### config.mk
export PLATFORM = asap7
export DESIGN_NAME = ex_muldiv
export DESIGN_NICKNAME = d
export VERILOG_FILES = /design/src/rtl/ex_muldiv.sv
export SDC_FILE = /design/constraint.sdc
export NUM_CORES = 1
export LEC_CHECK = 0
export BUFFER_PORTS_ARGS = -buffer_cell BUFx2_ASAP7_75t_R
export CAP_MARGIN = 20
export CORE_MARGIN = 0.5
export CORE_UTILIZATION = 40
export CORNER = BC
export DETAILED_ROUTE_END_ITERATION = 8
export GPL_TIMING_DRIVEN = 0
export HOLD_SLACK_MARGIN = 2.0
export PLACE_DENSITY_LB_ADDON = 0.08
export SLEW_MARGIN = 40
export SYNTH_ARGS = -nofsm -noshare
export SYNTH_HDL_FRONTEND = slang
export SYNTH_SLANG_ARGS = --single-unit
### constraint.sdc
# times in ps, capacitances in fF
create_clock -name clk -period 280 [get_ports clk]
set_input_delay 14 -clock clk [delete_from_list [all_inputs] [get_ports clk]]
set_output_delay 14 -clock clk [all_outputs]
set_load 0.5 [all_outputs]
### src/rtl/ex_muldiv.sv
// Iterative radix-2 multiply / restoring-divide unit with a start/busy/done handshake.
// Optional build macro MULDIV_ZERO_SKIP_EN: zero-operand multiplies bypass the iteration loop.
module ex_muldiv #(
  parameter int DATA_WID = 16,
  parameter int CNT_WID  = 5
) (
  input  logic                clk,
  input  logic                rst,
  input  logic                start,
  input  logic [1:0]          op,
  input  logic [DATA_WID-1:0] srcdata_a,
  input  logic [DATA_WID-1:0] srcdata_b,
  input  logic                flush,
  output logic                busy,
  output logic                done,
  output logic [DATA_WID-1:0] result_hi,
  output logic [DATA_WID-1:0] result_lo,
  output logic                div_zero
);

  localparam int W = DATA_WID;

  typedef enum logic [1:0] {IDLE, CALC, FIXUP, DONE} state_t;

  state_t             state;
  logic [CNT_WID-1:0] cnt;
  logic [1:0]         op_q;
  logic [2*W-1:0]     acc;
  logic [W-1:0]       dvsr;
  logic               res_neg;
  logic               rem_neg;

  logic               a_neg, b_neg, b_zero;
  logic [W-1:0]       a_mag, b_mag;
  logic [W:0]         mul_sum, rem_shift, trial;
  logic [2*W-1:0]     calc_next, prod_neg;
  logic [W-1:0]       quo_neg, rem_neg_val, fix_hi, fix_lo;

  // Signed ops iterate on magnitudes; the signs are reapplied in FIXUP.
  always_comb begin
    a_neg  = op[0] & srcdata_a[W-1];
    b_neg  = op[0] & srcdata_b[W-1];
    a_mag  = a_neg ? (~srcdata_a + 1'b1) : srcdata_a;
    b_mag  = b_neg ? (~srcdata_b + 1'b1) : srcdata_b;
    b_zero = (srcdata_b == '0);
  end

  // acc holds {partial product, multiplier} for MUL and {remainder, dividend/quotient} for DIV.
  always_comb begin
    mul_sum   = {1'b0, acc[2*W-1:W]} + {1'b0, dvsr};
    rem_shift = acc[2*W-1:W-1];
    trial     = rem_shift - {1'b0, dvsr};
    calc_next = acc;
    if (op_q[1]) begin
      if (trial[W])
        calc_next = {rem_shift[W-1:0], acc[W-2:0], 1'b0};
      else
        calc_next = {trial[W-1:0], acc[W-2:0], 1'b1};
    end else begin
      if (acc[0])
        calc_next = {mul_sum, acc[W-1:1]};
      else
        calc_next = {1'b0, acc[2*W-1:1]};
    end
  end

  always_comb begin
    prod_neg    = ~acc + 1'b1;
    quo_neg     = ~acc[W-1:0] + 1'b1;
    rem_neg_val = ~acc[2*W-1:W] + 1'b1;
    fix_hi      = acc[2*W-1:W];
    fix_lo      = acc[W-1:0];
    if (op_q[1]) begin
      if (rem_neg) fix_hi = rem_neg_val;
      if (res_neg) fix_lo = quo_neg;
    end else if (res_neg) begin
      fix_hi = prod_neg[2*W-1:W];
      fix_lo = prod_neg[W-1:0];
    end
  end

  // Short paths (divide by zero, zero-skip) enter DONE with done low and spend that first
  // cycle registering their preset result, so results only change once the op cannot be flushed.
  always_ff @(posedge clk or negedge rst) begin
    if (!rst) begin
      state     <= IDLE;
      cnt       <= '0;
      op_q      <= '0;
      acc       <= '0;
      dvsr      <= '0;
      res_neg   <= 1'b0;
      rem_neg   <= 1'b0;
      busy      <= 1'b0;
      done      <= 1'b0;
      div_zero  <= 1'b0;
      result_hi <= '0;
      result_lo <= '0;
    end else begin
      done <= 1'b0;
      if (flush && state != IDLE) begin
        state <= IDLE;
        busy  <= 1'b0;
      end else begin
        case (state)
          IDLE: begin
            if (start && !flush) begin
              op_q     <= op;
              cnt      <= CNT_WID'(DATA_WID - 1);
              busy     <= 1'b1;
              div_zero <= 1'b0;
              res_neg  <= a_neg ^ b_neg;
              rem_neg  <= a_neg;
              if (op[1] && b_zero) begin
                acc   <= {srcdata_a, {W{1'b1}}};
                dvsr  <= '0;
                state <= DONE;
              end
`ifdef MULDIV_ZERO_SKIP_EN
              else if (!op[1] && (srcdata_a == '0 || b_zero)) begin
                acc   <= '0;
                dvsr  <= b_mag;
                state <= DONE;
              end
`endif
              else begin
                dvsr  <= op[1] ? b_mag : a_mag;
                acc   <= {{W{1'b0}}, (op[1] ? a_mag : b_mag)};
                state <= CALC;
              end
            end
          end
          CALC: begin
            acc <= calc_next;
            if (cnt == '0)
              state <= FIXUP;
            else
              cnt <= cnt - 1'b1;
          end
          FIXUP: begin
            result_hi <= fix_hi;
            result_lo <= fix_lo;
            done      <= 1'b1;
            state     <= DONE;
          end
          DONE: begin
            if (!done) begin
              result_hi <= acc[2*W-1:W];
              result_lo <= acc[W-1:0];
              div_zero  <= op_q[1] & (dvsr == '0);
              done      <= 1'b1;
            end else begin
              state <= IDLE;
              busy  <= 1'b0;
            end
          end
          default: state <= IDLE;
        endcase
      end
    end
  end

endmodule

**After elaboration in Yosys (flattened, before gate mapping)**

Index checks and enable logic that the tools add are counted.

- Register bits after elaboration: 94
- Bits in latches: 0
- Memory bits (writable): 0
- ROM bits: 0
- Input port bits: 38
- Output and inout port bits: 35
- Memories: 0

- Add/subtract/negate cells: 8
- $mul: 0
- Div/mod/pow operators: 0
- Order comparisons: 0
- Eq/ne operators: 9
- Shifts and indexed selects: 0
- Mux-type cells: 40
- Bitwise logic cells: 10
- Reductions and logical operators: 20

Operators with widths:

| kind | count |
|---|---|
| $mux W16 | 13 |
| $mux W32 | 5 |
| $add A16 B1 Y16 const B | 4 |
| $not A16 Y16 | 4 |
| $pmux W16 S2 | 2 |
| $pmux W32 S2 | 1 |
| $add A32 B1 Y32 const B | 1 |
| $logic_not A16 Y1 | 2 |
| $not A32 Y32 | 1 |
| $add A16 B16 Y17 | 1 |
| $sub A17 B16 Y17 | 1 |
| $reduce_and A3 Y1 | 5 |
| $mux W2 | 5 |
| $mux W5 | 2 |
| $pmux W5 S2 | 1 |
| $ne A3 B3 Y1 const B | 3 |
| $pmux W2 S4 | 1 |
| $reduce_and A4 Y1 | 2 |
| $reduce_bool A2 Y1 | 4 |
| $mux W1 | 7 |
| $ne A2 B2 Y1 const B | 3 |
| $pmux W1 S2 | 3 |
| $logic_not A5 Y1 | 1 |
| $sub A5 B1 Y5 const B | 1 |
| other kinds (9) | 14 |

**Logic depth before layout (Yosys ltp)**

Gate-level depths: netlist of run 1.

- Word-level depth: 7
- Gate-level depth with buffers: 14

**Least setup slack after synthesis of run 1**

Ideal clock, no wire load.

- Path type: register -> register
- From: register dvsr[1]
- To: register acc[24]
- Arrival: 305.4 ps
- Required time: 265.2 ps
- Setup slack: -40.2 ps
- Stages on the path, launching flop included: 14
- Path buffers: 2
- Clock period less this slack: 320.2 ps
- Path through: DFFASRHQNx1 -> BUFx2 -> INVx1 -> FAx1 -> MAJx2 -> MAJx2 -> AO21x1 -> AND3x1 -> OR3x1 -> BUFx3 -> AND3x1 -> XNOR2x2 -> AO21x1 -> OA222x2

- Cells in the longest elaborated chain, start to end: 4
- Elaborated cells on any way between the ends: 6
- Classes of those cells: add/sub: 2; mux: 4

Ends and longest elaborated chain:

| element | line | source |
|---|---|---|
| start: declaration | 29 | `logic [W-1:0] dvsr;` |
| start signal: assignment | 126 | `dvsr <= op[1] ? b_mag : a_mag;` |
| $sub A17 B16 Y17 / $add A16 B16 Y17 (equally long branches) | 52, 50 |  |
| $mux W32 (on tied branches) | 55, 60 |  |
| $mux W32 (*) | 54 | `if (op_q[1]) begin` |
| $pmux W32 S2 (*) | 104 | `case (state)` |
| end signal: assignment | 114 | `acc <= {srcdata_a, {W{1'b1}}};` |
| end signal: assignment | 127 | `acc <= {{W{1'b0}}, (op[1] ? a_mag : b_mag)};` |
| end signal: assignment | 133 | `acc <= calc_next;` |
| end: declaration | 28 | `logic [2*W-1:0] acc;` |

Mark *: on every way between the ends. The rest lies on a longest branch, timed or not.
A chain may end at the register's enable or synchronous reset.

**Final worst setup path of run 1**

- From: register acc[23]
- To: register acc[17]

- Cells in the longest elaborated chain, start to end: 4

Ends and longest elaborated chain:

| element | line | source |
|---|---|---|
| $sub A17 B16 Y17 | 52 | `trial = rem_shift - {1'b0, dvsr};` |
| $mux W32 | 55 | `if (trial[W])` |
| $mux W32 | 54 |  |
| $pmux W32 S2 | 104 |  |

No other way between the ends.

==> metrics.md, run 1 <==
| Metric | Value |
|---|---|
| DR WL M3 | `~2000 um` |
| GR Overflow Total | `0` |
| Number of global-route vias before repair | `between 10000 and 15000` |
| Status | `finished with violations` |
| Syn_area_per_cell | `0.123 um2` |
| WP data required | `roughly 320 ps` |
| Synth-to-layout area growth | `15.7%` |
| Placed Cells | `about 1400` |
| CP Launch Type | `register` |
| HPWL Detailed | `between 3000 and 4000 um` |
| Total power | `roughly 3200 uW` |
| PD cells | `around 20000 nW/um2` |
| Worst Path Buf+Inv | `3` |
| RSZ-0062 raised after global routing | `yes` |
| CTS Buf Count | `9` |
| Num Clock Sinks | `between 90 and 100` |
| Worst path slowest cell | `DFFASRHQNx1` |
| Hold Path Sink | `dvsr[0]` |
| Slew Limit Fails | `0` |
| R2R depth | `12` |
| CP endpoint kind | `register` |
| Fin crit share | `117%` |
| Failing checks | `setup timing` |
| Max incr delay on CP | `61 ps` |
| Share of layout cells above drive strength 1 | `between 40% and 50%` |
| CTS tree | `done` |
| Final setup margin | `-47.8 ps` |
| Hold path startpoint | `srcdata_b[0]` |
| Drt wl/cell | `2.69 um` |
| Synth warn | `1` |
| CP max FO | `8` |
| Buffers on Ports | `71` |
| H-tree depth reported by CTS | `3` |
| Type of the worst setup path | `register to register` |
| M4 wire length | `366 um` |
| # fillers | `roughly 2000` |
| Core Area | `~350 um2` |
| Number of routed nets with antenna violations | `0` |
| Top delay family on crit path | `compound AO/OA/AOI/OAI gates` |
| GPL Wtd Cong | `roughly 0.64` |
| Largest net degree at the start of global routing | `47` |
| Cell Count, Final, Fillers Out | `~1500` |
| MaxCap Viol Count | `0` |
| R2R Setup Slk | `-48 ps` |
| DR DRC count | `0` |
| Least-Margin Pin Slew | `between 70 and 80 ps` |
| CP Cell Sequence | `INVx1 > AND2x2 > MAJx2 > AO221x1 > AO221x1 > OR3x1 > BUFx3 > NAND2x2 > BUFx6f > AO21x1 > OA211x2 > OA22x2` |
| Reg-to-Reg Start | `acc[23]` |
| Fin crit period | `between 300 and 400 ps` |
| Chip height | `roughly 20 um` |
| Total GRT Usage | `between 10% and 20%` |
| Synth async-reset ratio | `100%` |
| Cells after Synth | `between 1000 and 1500` |
| Via density per instance | `7.71` |
| Pre-CTS setup slack | `-65.7 ps` |
| Final hold violation count | `0` |
| Drt pass-1 iters | `4` |
| Initial core utilization | `slightly above 40%` |
| Die area | `just under 400 um2` |
| Uppermost layer routed | `M6` |
| Mapped Area | `140 um2` |
| CTS Root Buffer Type | `BUFx4` |
| Final setup viols | `17` |
| # IOs | `73` |
| Vias | `~12000` |
| Reg clk slew, reported paths | `about 26 ps` |
| Worst r2r dst | `acc[17]` |
| Starting DRT DRC Count | `approximately 270` |
| Clock Path Buffers | `2` |
| VDD IR max | `a little over 5 mV` |
| Sequential area share after synthesis | `between 20% and 30%` |
| Netlist cell types | `44` |
| Crit-path most repeated cell | `AO221x1` |
| P_leak | `between 0.09 and 0.1 uW` |
| Nets@finish | `about 1400` |
| Worst min path class | `primary input to register` |
| Wire length on M2 | `1670 um` |
| # diodes | `0` |
| Worst hold margin | `around 4.7 ps` |
| Global-route wire length before repair | `~6000 um` |
| Slew headroom | `between 70% and 80%` |
| Clock insertion delay at the later pin of the skew report | `roughly 54 ps` |
| FF+latch count, synth | `93` |
| Top cells by area, synth | `DFFASRHQNx1, XNOR2x2, AO21x1, AND2x2, BUFx2` |
| Die width | `approximately 20 um` |
| Synth Flop Type | `DFFASRHQNx1` |
| Hold Path Stages | `5` |
| Post-synth top area cell | `DFFASRHQNx1` |
| Synth top area share | `approximately 25%` |
| # rows | `69` |
| Post-Route WL | `4080 um` |
| Max frequency | `between 3 and 4 GHz` |
| Worst Path Arrival | `370 ps` |
| Clk_skew | `around 4.8 ps` |
-- worst max path at each step --
stage | start | slack [ps] | to | depth (start not counted)
after floorplan | dvsr[0] | -38 | acc[24] | 14
after global placement | acc[15] | -65 | acc[24] | 12
after detailed placement | acc[15] | -66 | acc[24] | 12
after CTS | dvsr[0] | -45 | acc[28] | 15
after global routing | dvsr[0] | -54 | acc[27] | 15
final | acc[23] | -48 | acc[17] | 12
-- stage by stage --
| step | area [um2] | TNS [ps] | util (%) |
|---|---|---|---|
| 5_1_grt | 163 | -822 | 46.7 |
| 6_report | 163 | -704 | 46.7 |
| 3_5_place_dp | 155 | -1233 | 44.4 |
| 4_1_cts | 162 | -670 | 46.5 |
| 2_1_floorplan | 145 | -389 | - |
| 3_3_place_gp | 154 | -1208 | 44.2 |
-- logic make-up after synthesis --
family / Yosys count / synth area share, %
AO/OA/AOI/OAI: 355 / 27.6
XOR/XNOR: 117 / 13.4
adder cells (fa/ha/maj): 20 / 1.97
buffers and inverters: 188 / 7.99
flip-flops: 93 / 25.1
other: 1 / 0.0311
AND/OR/NAND/NOR: 370 / 24.0
-- layout by cell type (no fill, tap or decap), types with 37 or more instances in the layout --
| cell | count |
|---|---|
| AND3x1 | 53 |
| AND2x2 | 95 |
| DFFASRHQNx1 | 93 |
| INVx1 | 91 |
| AO21x1 | 145 |
| OA211x2 | 41 |
| TIEHIx1 | 93 |
| NAND2x1 | 70 |
| OA21x2 | 57 |
| BUFx2 | 178 |
| XNOR2x2 | 100 |
| OR3x1 | 37 |
-- synth_stat cells, types with 14 or more instances --
cell,instances
AND2x2,98
AND3x1,55
AND4x1,21
AO21x1,147
AOI21x1,22
BUFx2,88
DFFASRHQNx1,93
INVx1,94
MAJx2,18
NAND2x1,71
NOR2x1,29
OA211x2,41
OA21x2,57
OAI21x1,21
OR2x2,26
OR3x1,37
OR4x1,14
XNOR2x2,100
XOR2x2,16
-- what timing repair did --
item,CTS,global route
setup buffers,19,6
gates resized for setup,20,5
pin swaps,14,3
endpoints found under the setup margin,28,21
gates cloned,1,0
endpoints found under the hold margin,113,0
hold buffers,27,0
-- worst reg2reg max path: stages (launching register included) --
cell,delay [ps]
DFFASRHQNx1,61
INVx1,29
AND2x2,27
MAJx2,21
AO221x1,25
AO221x1,28
OR3x1,30
BUFx3,20
NAND2x2,10
BUFx6f,16
AO21x1,15
OA211x2,20
OA22x2,17
-- state kept, by name (all words and copies together), names as in the netlist --
name	flops
acc	32
dvsr	16
result_hi	16
result_lo	16
cnt	5
state	2
busy	1
div_zero	1
done	1
op_q	1
rem_neg	1
res_neg	1
-- report_power, final --
part	internal [uW]	switching (uW)
Sequential	509	66.9
Combinational	1220	1080
Clock	124	218
-- layer usage --
layer	global-route usage, %	up-vias
M2	31.7	6592
M6	0	0
M4	2.71	71
M7	0	-
M5	2.46	4
M1	-	4321
M3	25.4	695
-- area by class of cell --
cell class,instances,area [um2],share of cell area [%]
multi-input combinational,862,94.6,58.2
sequential,93,35.3,21.7
timing repair buffer,126,10.2,6.31
buffer,91,7.32,4.50
inverter,96,4.30,2.65
tie,93,4.07,2.50
tap,138,4.02,2.48
clock inverter,6,1.55,0.951
clock buffer,10,1.15,0.709
(Power assumes the default switching activity.)
==> inputs of run 2 (changes only) <==
- CORE_MARGIN: 0.5 -> unset
==> run 2 against run 1 <==
Effect of this change: the flow still finishes with violations (setup timing); combinational power hardly changed; core utilization is 0.063 points higher; routed wire length is 0.96% higher; power hardly changed; maximum frequency is 0.83% higher; critical path type unchanged; sequential power hardly changed; hold slack worse by 0.27 ps; clock power hardly changed.
==> metrics.md, run 2 (synthesized netlist as in run 1, its figures left out) <==
| Metric | Value |
|---|---|
| Status | `finished with violations` |
| Failing checks | `setup timing` |
| DR DRC count | `0` |
| GR Overflow Total | `0` |
| Post-Route WL | `approximately 4000 um` |
| Crit path from | `dvsr[0]` |
| Pre-CTS setup slack | `-64.6 ps` |
| Final setup margin | `-45.1 ps` |
| Type of the worst setup path | `register to register` |
| CTS Buf Count | `9` |
| CTS tree | `done` |
| P_leak | `slightly below 0.1 uW` |
| Final setup viols | `17` |
| Commonest non-fill, non-tap cell in the layout | `BUFx2` |
| Chip height | `20.7 um` |
| Clock insertion delay at the later pin of the skew report | `around 54 ps` |
| CP Launch Type | `register` |
| Starting DRT DRC Count | `approximately 280` |
| Area after DPL | `155 um2` |
| RSZ-0062 raised after global routing | `yes` |
| Least-Margin Pin Slew | `102 ps` |
| Fin crit period | `~330 ps` |
| Worst min path class | `primary input to register` |
| Total GRT Usage | `between 10% and 20%` |
| Share of layout cells above drive strength 1 | `between 40% and 50%` |
| Drt wl/cell | `between 2 and 3 um` |
| # diodes | `0` |
| Core Area | `between 300 and 400 um2` |
| Most frequent cells in the layout | `BUFx2, AO21x1, XNOR2x2, AND2x2` |
| CTS Root Buffer Type | `BUFx4` |
| HPWL Detailed | `3230 um` |
| Final instance area | `roughly 160 um2` |
| CP max FO | `7` |
| Largest net degree at the start of global routing | `between 40 and 50` |
| H-tree depth reported by CTS | `3` |
| Slew headroom | `roughly two thirds` |
| Fin crit share | `116%` |
| Reg-to-Reg Start | `dvsr[0]` |
| Number of routed nets with antenna violations | `0` |
| Die area | `430 um2` |
| Slew Limit Fails | `0` |
| Nets@finish | `~1400` |
| Initial core utilization | `40.4%` |
| Setup TNS Final | `-664 ps` |
| Reg clk slew, reported paths | `roughly 26 ps` |
| Hold path startpoint | `srcdata_a[6]` |
| CP endpoint kind | `register` |
| Vias | `11700` |
| MaxCap Viol Count | `0` |
| Synth-to-layout area growth | `15.9%` |
| Clock Path Buffers | `2` |
| WP data required | `~320 ps` |
| Final hold violation count | `0` |
| VDD IR max | `4.51 mV` |
| Max frequency | `3.08 GHz` |
| PD cells | `19800 nW/um2` |
| Number of global-route vias before repair | `10100` |
| Drt pass-1 iters | `4` |
| Global-route wire length before repair | `5980 um` |
| Buffers on Ports | `71` |
| Num Clock Sinks | `93` |
| Clk_skew | `4.54 ps` |
| # rows | `a little under 70` |
| Largest Register | `acc` |
| Via density per instance | `slightly below 8` |
| Worst Path Arrival | `between 300 and 400 ps` |
| Max reg flops | `32` |
| # IOs | `between 70 and 80` |
| GPL Wtd Cong | `between 0.6 and 0.7` |
| Die width | `20.7 um` |
## run 2: critical path: stages (launching register included)
cell and delay [ps]:
DFFASRHQNx1 45, BUFx6f 16, INVx4 5, AND2x4 14, FAx1 16, MAJx2 27
MAJx2 22, AO21x2 21, AND3x4 22, OR3x1 28, BUFx3 20, NAND2x2 9
BUFx6f 16, NOR3x1 8, OA211x2 24, AOI221x1 14
## run 2: path summary, 6_finish.rpt
| kind | end | slack (ps) | cells after the start |
|---|---|---|---|
| max in group asynchronous | result_lo[2] | 198 | 6 |
| max reg2reg | acc[25] | -45 | 15 |
| min in group asynchronous | acc[27] | 5 | 5 |
| min | acc[22] | 4 | 5 |
| min reg2reg | cnt[3] | 41 | 1 |
| max | acc[25] | -45 | 15 |
## run 2: timing repair
action | 4_1_cts | 5_1_grt
hold endpoints to repair | 80 | 1
setup endpoints to repair | 28 | 21
hold buffers | 28 | 1
gates cloned | 1 | 0
setup buffers | 18 | 6
gates resized for setup | 22 | 3
pin swaps | 15 | 4
## run 2: area by class of cell
type / instances / area (um2)
well taps: 138 / 4.02
repair buffers: 127 / 10.2
plain buffers: 92 / 7.46
multi-input cells: 862 / 94.7
clock buffers: 10 / 1.15
inverters: 96 / 4.34
fillers: 2015 / 185
tie cells: 93 / 4.07
clock inverters: 6 / 1.57
flip-flops and latches: 93 / 35.3
## run 2: where the power goes
part	internal [uW]	total, uW	switching [uW]
logic	1220	2310	1090
registers	509	575	65.3
clock network	125	343	218
total	1850	3230	1370
## run 2: through the flow
step / hold slack (ps) / total power (uW) / util [%] / instances
after CTS: 2.01 / 3200 / 46.6 / 1510
after global routing: 2.75 / 3330 / 46.8 / 1517
after global placement: 25.7 / 2760 / 44.2 / 1445
after floorplan: -2.90 / 2490 / - / 1236
final: 4.42 / 3230 / 46.8 / 1517
after detailed placement: 23.1 / 2770 / 44.4 / 1447
## run 2: routing by layer
metal	GRT usage (%)	up-vias	routed length (um)
M1	-	4325	-
M2	28.2	6608	1730
M3	23.0	703	1960
M4	2.51	69	354
M5	2.02	2	75
M6	0	0	0
M7	0	-	0
==> inputs of run 3 (changes only) <==
- clock period: 280 -> 376 ps (I/O delays scaled with it)
==> run 3 against run 2 <==
Effect of this change: the flow now finishes without violations; first-iteration DRC count fell by 0.36%; clock power fell by 32%; register-to-register slack improved by 66 ps; non-clock buffer count fell by 35; sequential cell count did not move.
==> metrics.md, run 3 (synthesized netlist as in run 1, its figures left out) <==
| Metric | Value |
|---|---|
| Worst min path class | `primary input to register` |
| WP data required | `approximately 420 ps` |
| Die area | `430 um2` |
| Drt wl/cell | `~2.7 um` |
| Max frequency | `2.82 GHz` |
| Final hold violation count | `0` |
| Flop pwr share | `18.9%` |
| Starting DRT DRC Count | `280` |
| Fin crit share | `94.4%` |
| GR Overflow Total | `0` |
| DR DRC count | `0` |
| # rows | `around 70` |
| Num Clock Sinks | `slightly above 90` |
| Most frequent cells in the layout | `BUFx2, AO21x1, XNOR2x2, AND2x2, INVx1` |
| H-tree depth reported by CTS | `3` |
| CTS Root Buffer Type | `BUFx4` |
| PD cells | `between 10000 and 15000 nW/um2` |
| # fillers | `between 1500 and 2000` |
| P_sw | `approximately 1000 uW` |
| Fin crit period | `around 350 ps` |
| Clk_skew | `~5 ps` |
| Cell Int Power | `1300 uW` |
| Slew headroom | `between 70% and 80%` |
| Clock power frac | `approximately a tenth` |
| Area after DPL | `~150 um2` |
| Least-Margin Pin Slew | `91.5 ps` |
| Status | `finished, final reports clean` |
| Worst path slowest cell | `DFFASRHQNx1` |
| Top delay family on crit path | `compound AO/OA/AOI/OAI gates` |
| Total GRT Usage | `between 10% and 20%` |
| P_leak | `0.0947 uW` |
| Commonest non-fill, non-tap cell in the layout | `BUFx2` |
| Post-Route WL | `4070 um` |
| Worst Path Buf+Inv | `3` |
| Buffers on Ports | `71` |
| Nets@finish | `~1400` |
| MaxCap Viol Count | `0` |
| Combinational share of power | `between 70% and 80%` |
| # diodes | `0` |
| Setup TNS Final | `0 ps` |
| HPWL Detailed | `3220 um` |
| CP Cell Sequence | `BUFx2 > INVx1 > FAx1 > MAJx2 > MAJx2 > AO21x1 > AND3x1 > OR3x1 > BUFx3 > OA211x2 > XNOR2x1 > AO21x1 > AO32x1` |
| GPL Wtd Cong | `approximately 0.61` |
| Drt pass-1 iters | `5` |
| # IOs | `73` |
| VDD IR max | `between 3 and 4 mV` |
| CTS tree | `done` |
| Type of the worst setup path | `register to register` |
| Number of routed nets with antenna violations | `0` |
| Clock insertion delay at the later pin of the skew report | `between 50 and 60 ps` |
| Final setup viols | `0` |
| Share of layout cells above drive strength 1 | `a little over two fifths` |
| CP endpoint kind | `register` |
| Vias | `around 11000` |
| Switching share of total power | `between 40% and 50%` |
| Final instance area | `between 150 and 200 um2` |
| Clock Path Buffers | `2` |
| Slew Limit Fails | `0` |
| Worst Path Arrival | `approximately 400 ps` |
| Reg clk slew, reported paths | `24 ps` |
| Global-route wire length before repair | `around 5900 um` |
| CP Launch Type | `register` |
| Largest net degree at the start of global routing | `42` |
| Chip height | `approximately 21 um` |
| Core Area | `around 350 um2` |
| Reg-to-Reg Start | `dvsr[1]` |
| Die width | `approximately 21 um` |
| Largest Register | `acc` |
| Hold path startpoint | `srcdata_a[14]` |
| CP max FO | `10` |
| Via density per instance | `7.70` |
| CTS Buf Count | `9` |
| Crit path from | `dvsr[1]` |
| Max reg flops | `32` |
| Initial core utilization | `between 40% and 50%` |
| Synth-to-layout area growth | `12.3%` |
| Number of global-route vias before repair | `approximately 10000` |
| RSZ-0062 raised after global routing | `no` |
| Max incr delay on CP | `42 ps` |
-- run 3: path summary, 6_finish.rpt --
path	slack [ps]	end	cells after the start
worst max register to register	21	acc[19]	13
worst min register to register	40	cnt[3]	1
worst min-delay path	6	acc[30]	4
max in group asynchronous	308	cnt[2]	6
worst max-delay path	21	acc[19]	13
min in group asynchronous	13	result_hi[15]	5
-- run 3: final cells by class --
| class | instances | area, um2 | area share, % |
|---|---|---|---|
| plain buffers | 92 | 7.00 | 4.44 |
| multi-input cells | 862 | 93.9 | 59.5 |
| clock inverters | 6 | 1.05 | 0.665 |
| clock buffers | 10 | 0.991 | 0.628 |
| well taps | 138 | 4.02 | 2.55 |
| flip-flops and latches | 93 | 35.3 | 22.3 |
| inverters | 96 | 4.23 | 2.68 |
| repair buffers | 92 | 7.23 | 4.58 |
| tie cells | 93 | 4.07 | 2.58 |
-- run 3: worst reg2reg max path, stage by stage, from the launching register on --
cell,delay [ps]
DFFASRHQNx1,42
BUFx2,23
INVx1,25
FAx1,29
MAJx2,29
MAJx2,23
AO21x1,22
AND3x1,20
OR3x1,28
BUFx3,22
OA211x2,36
XNOR2x1,9
AO21x1,15
AO32x1,21
-- run 3: layer usage --
layer	global-route usage (%)	routed length, um	vias to the layer above
M5	2.22	74	2
M4	2.07	309	51
M1	-	-	4255
M2	28.4	1750	6449
M6	0	0	0
M3	22.5	1930	648
M7	0	0	-
-- run 3: repair_timing --
item / CTS / global route
setup buffers: 0 / 0
endpoints found under the hold margin: 61 / 1
hold buffers: 18 / 1
gates resized for setup: 0 / 0
-- run 3: through the flow --
step	util (%)	instances	worst slack (ps)	hold WS (ps)	power (uW)
4_1_cts	45.3	1481	22.8	2.25	2290
5_1_grt	45.3	1482	10.3	2.75	2370
3_3_place_gp	44.2	1445	28.5	30.6	2050
2_1_floorplan	-	1236	55.8	1.90	1840
3_5_place_dp	44.3	1447	26.6	27.2	2060
6_report	45.3	1482	21.1	6.18	2290
-- run 3: power groups by stage --
stage               clock network, uW  registers [uW]  logic, uW
CTS                               236             433       1620
floorplan                           0             434       1410
global route                      247             437       1680
global placement                    0             443       1610
detailed placement                  0             442       1610
finish                            232             433       1630
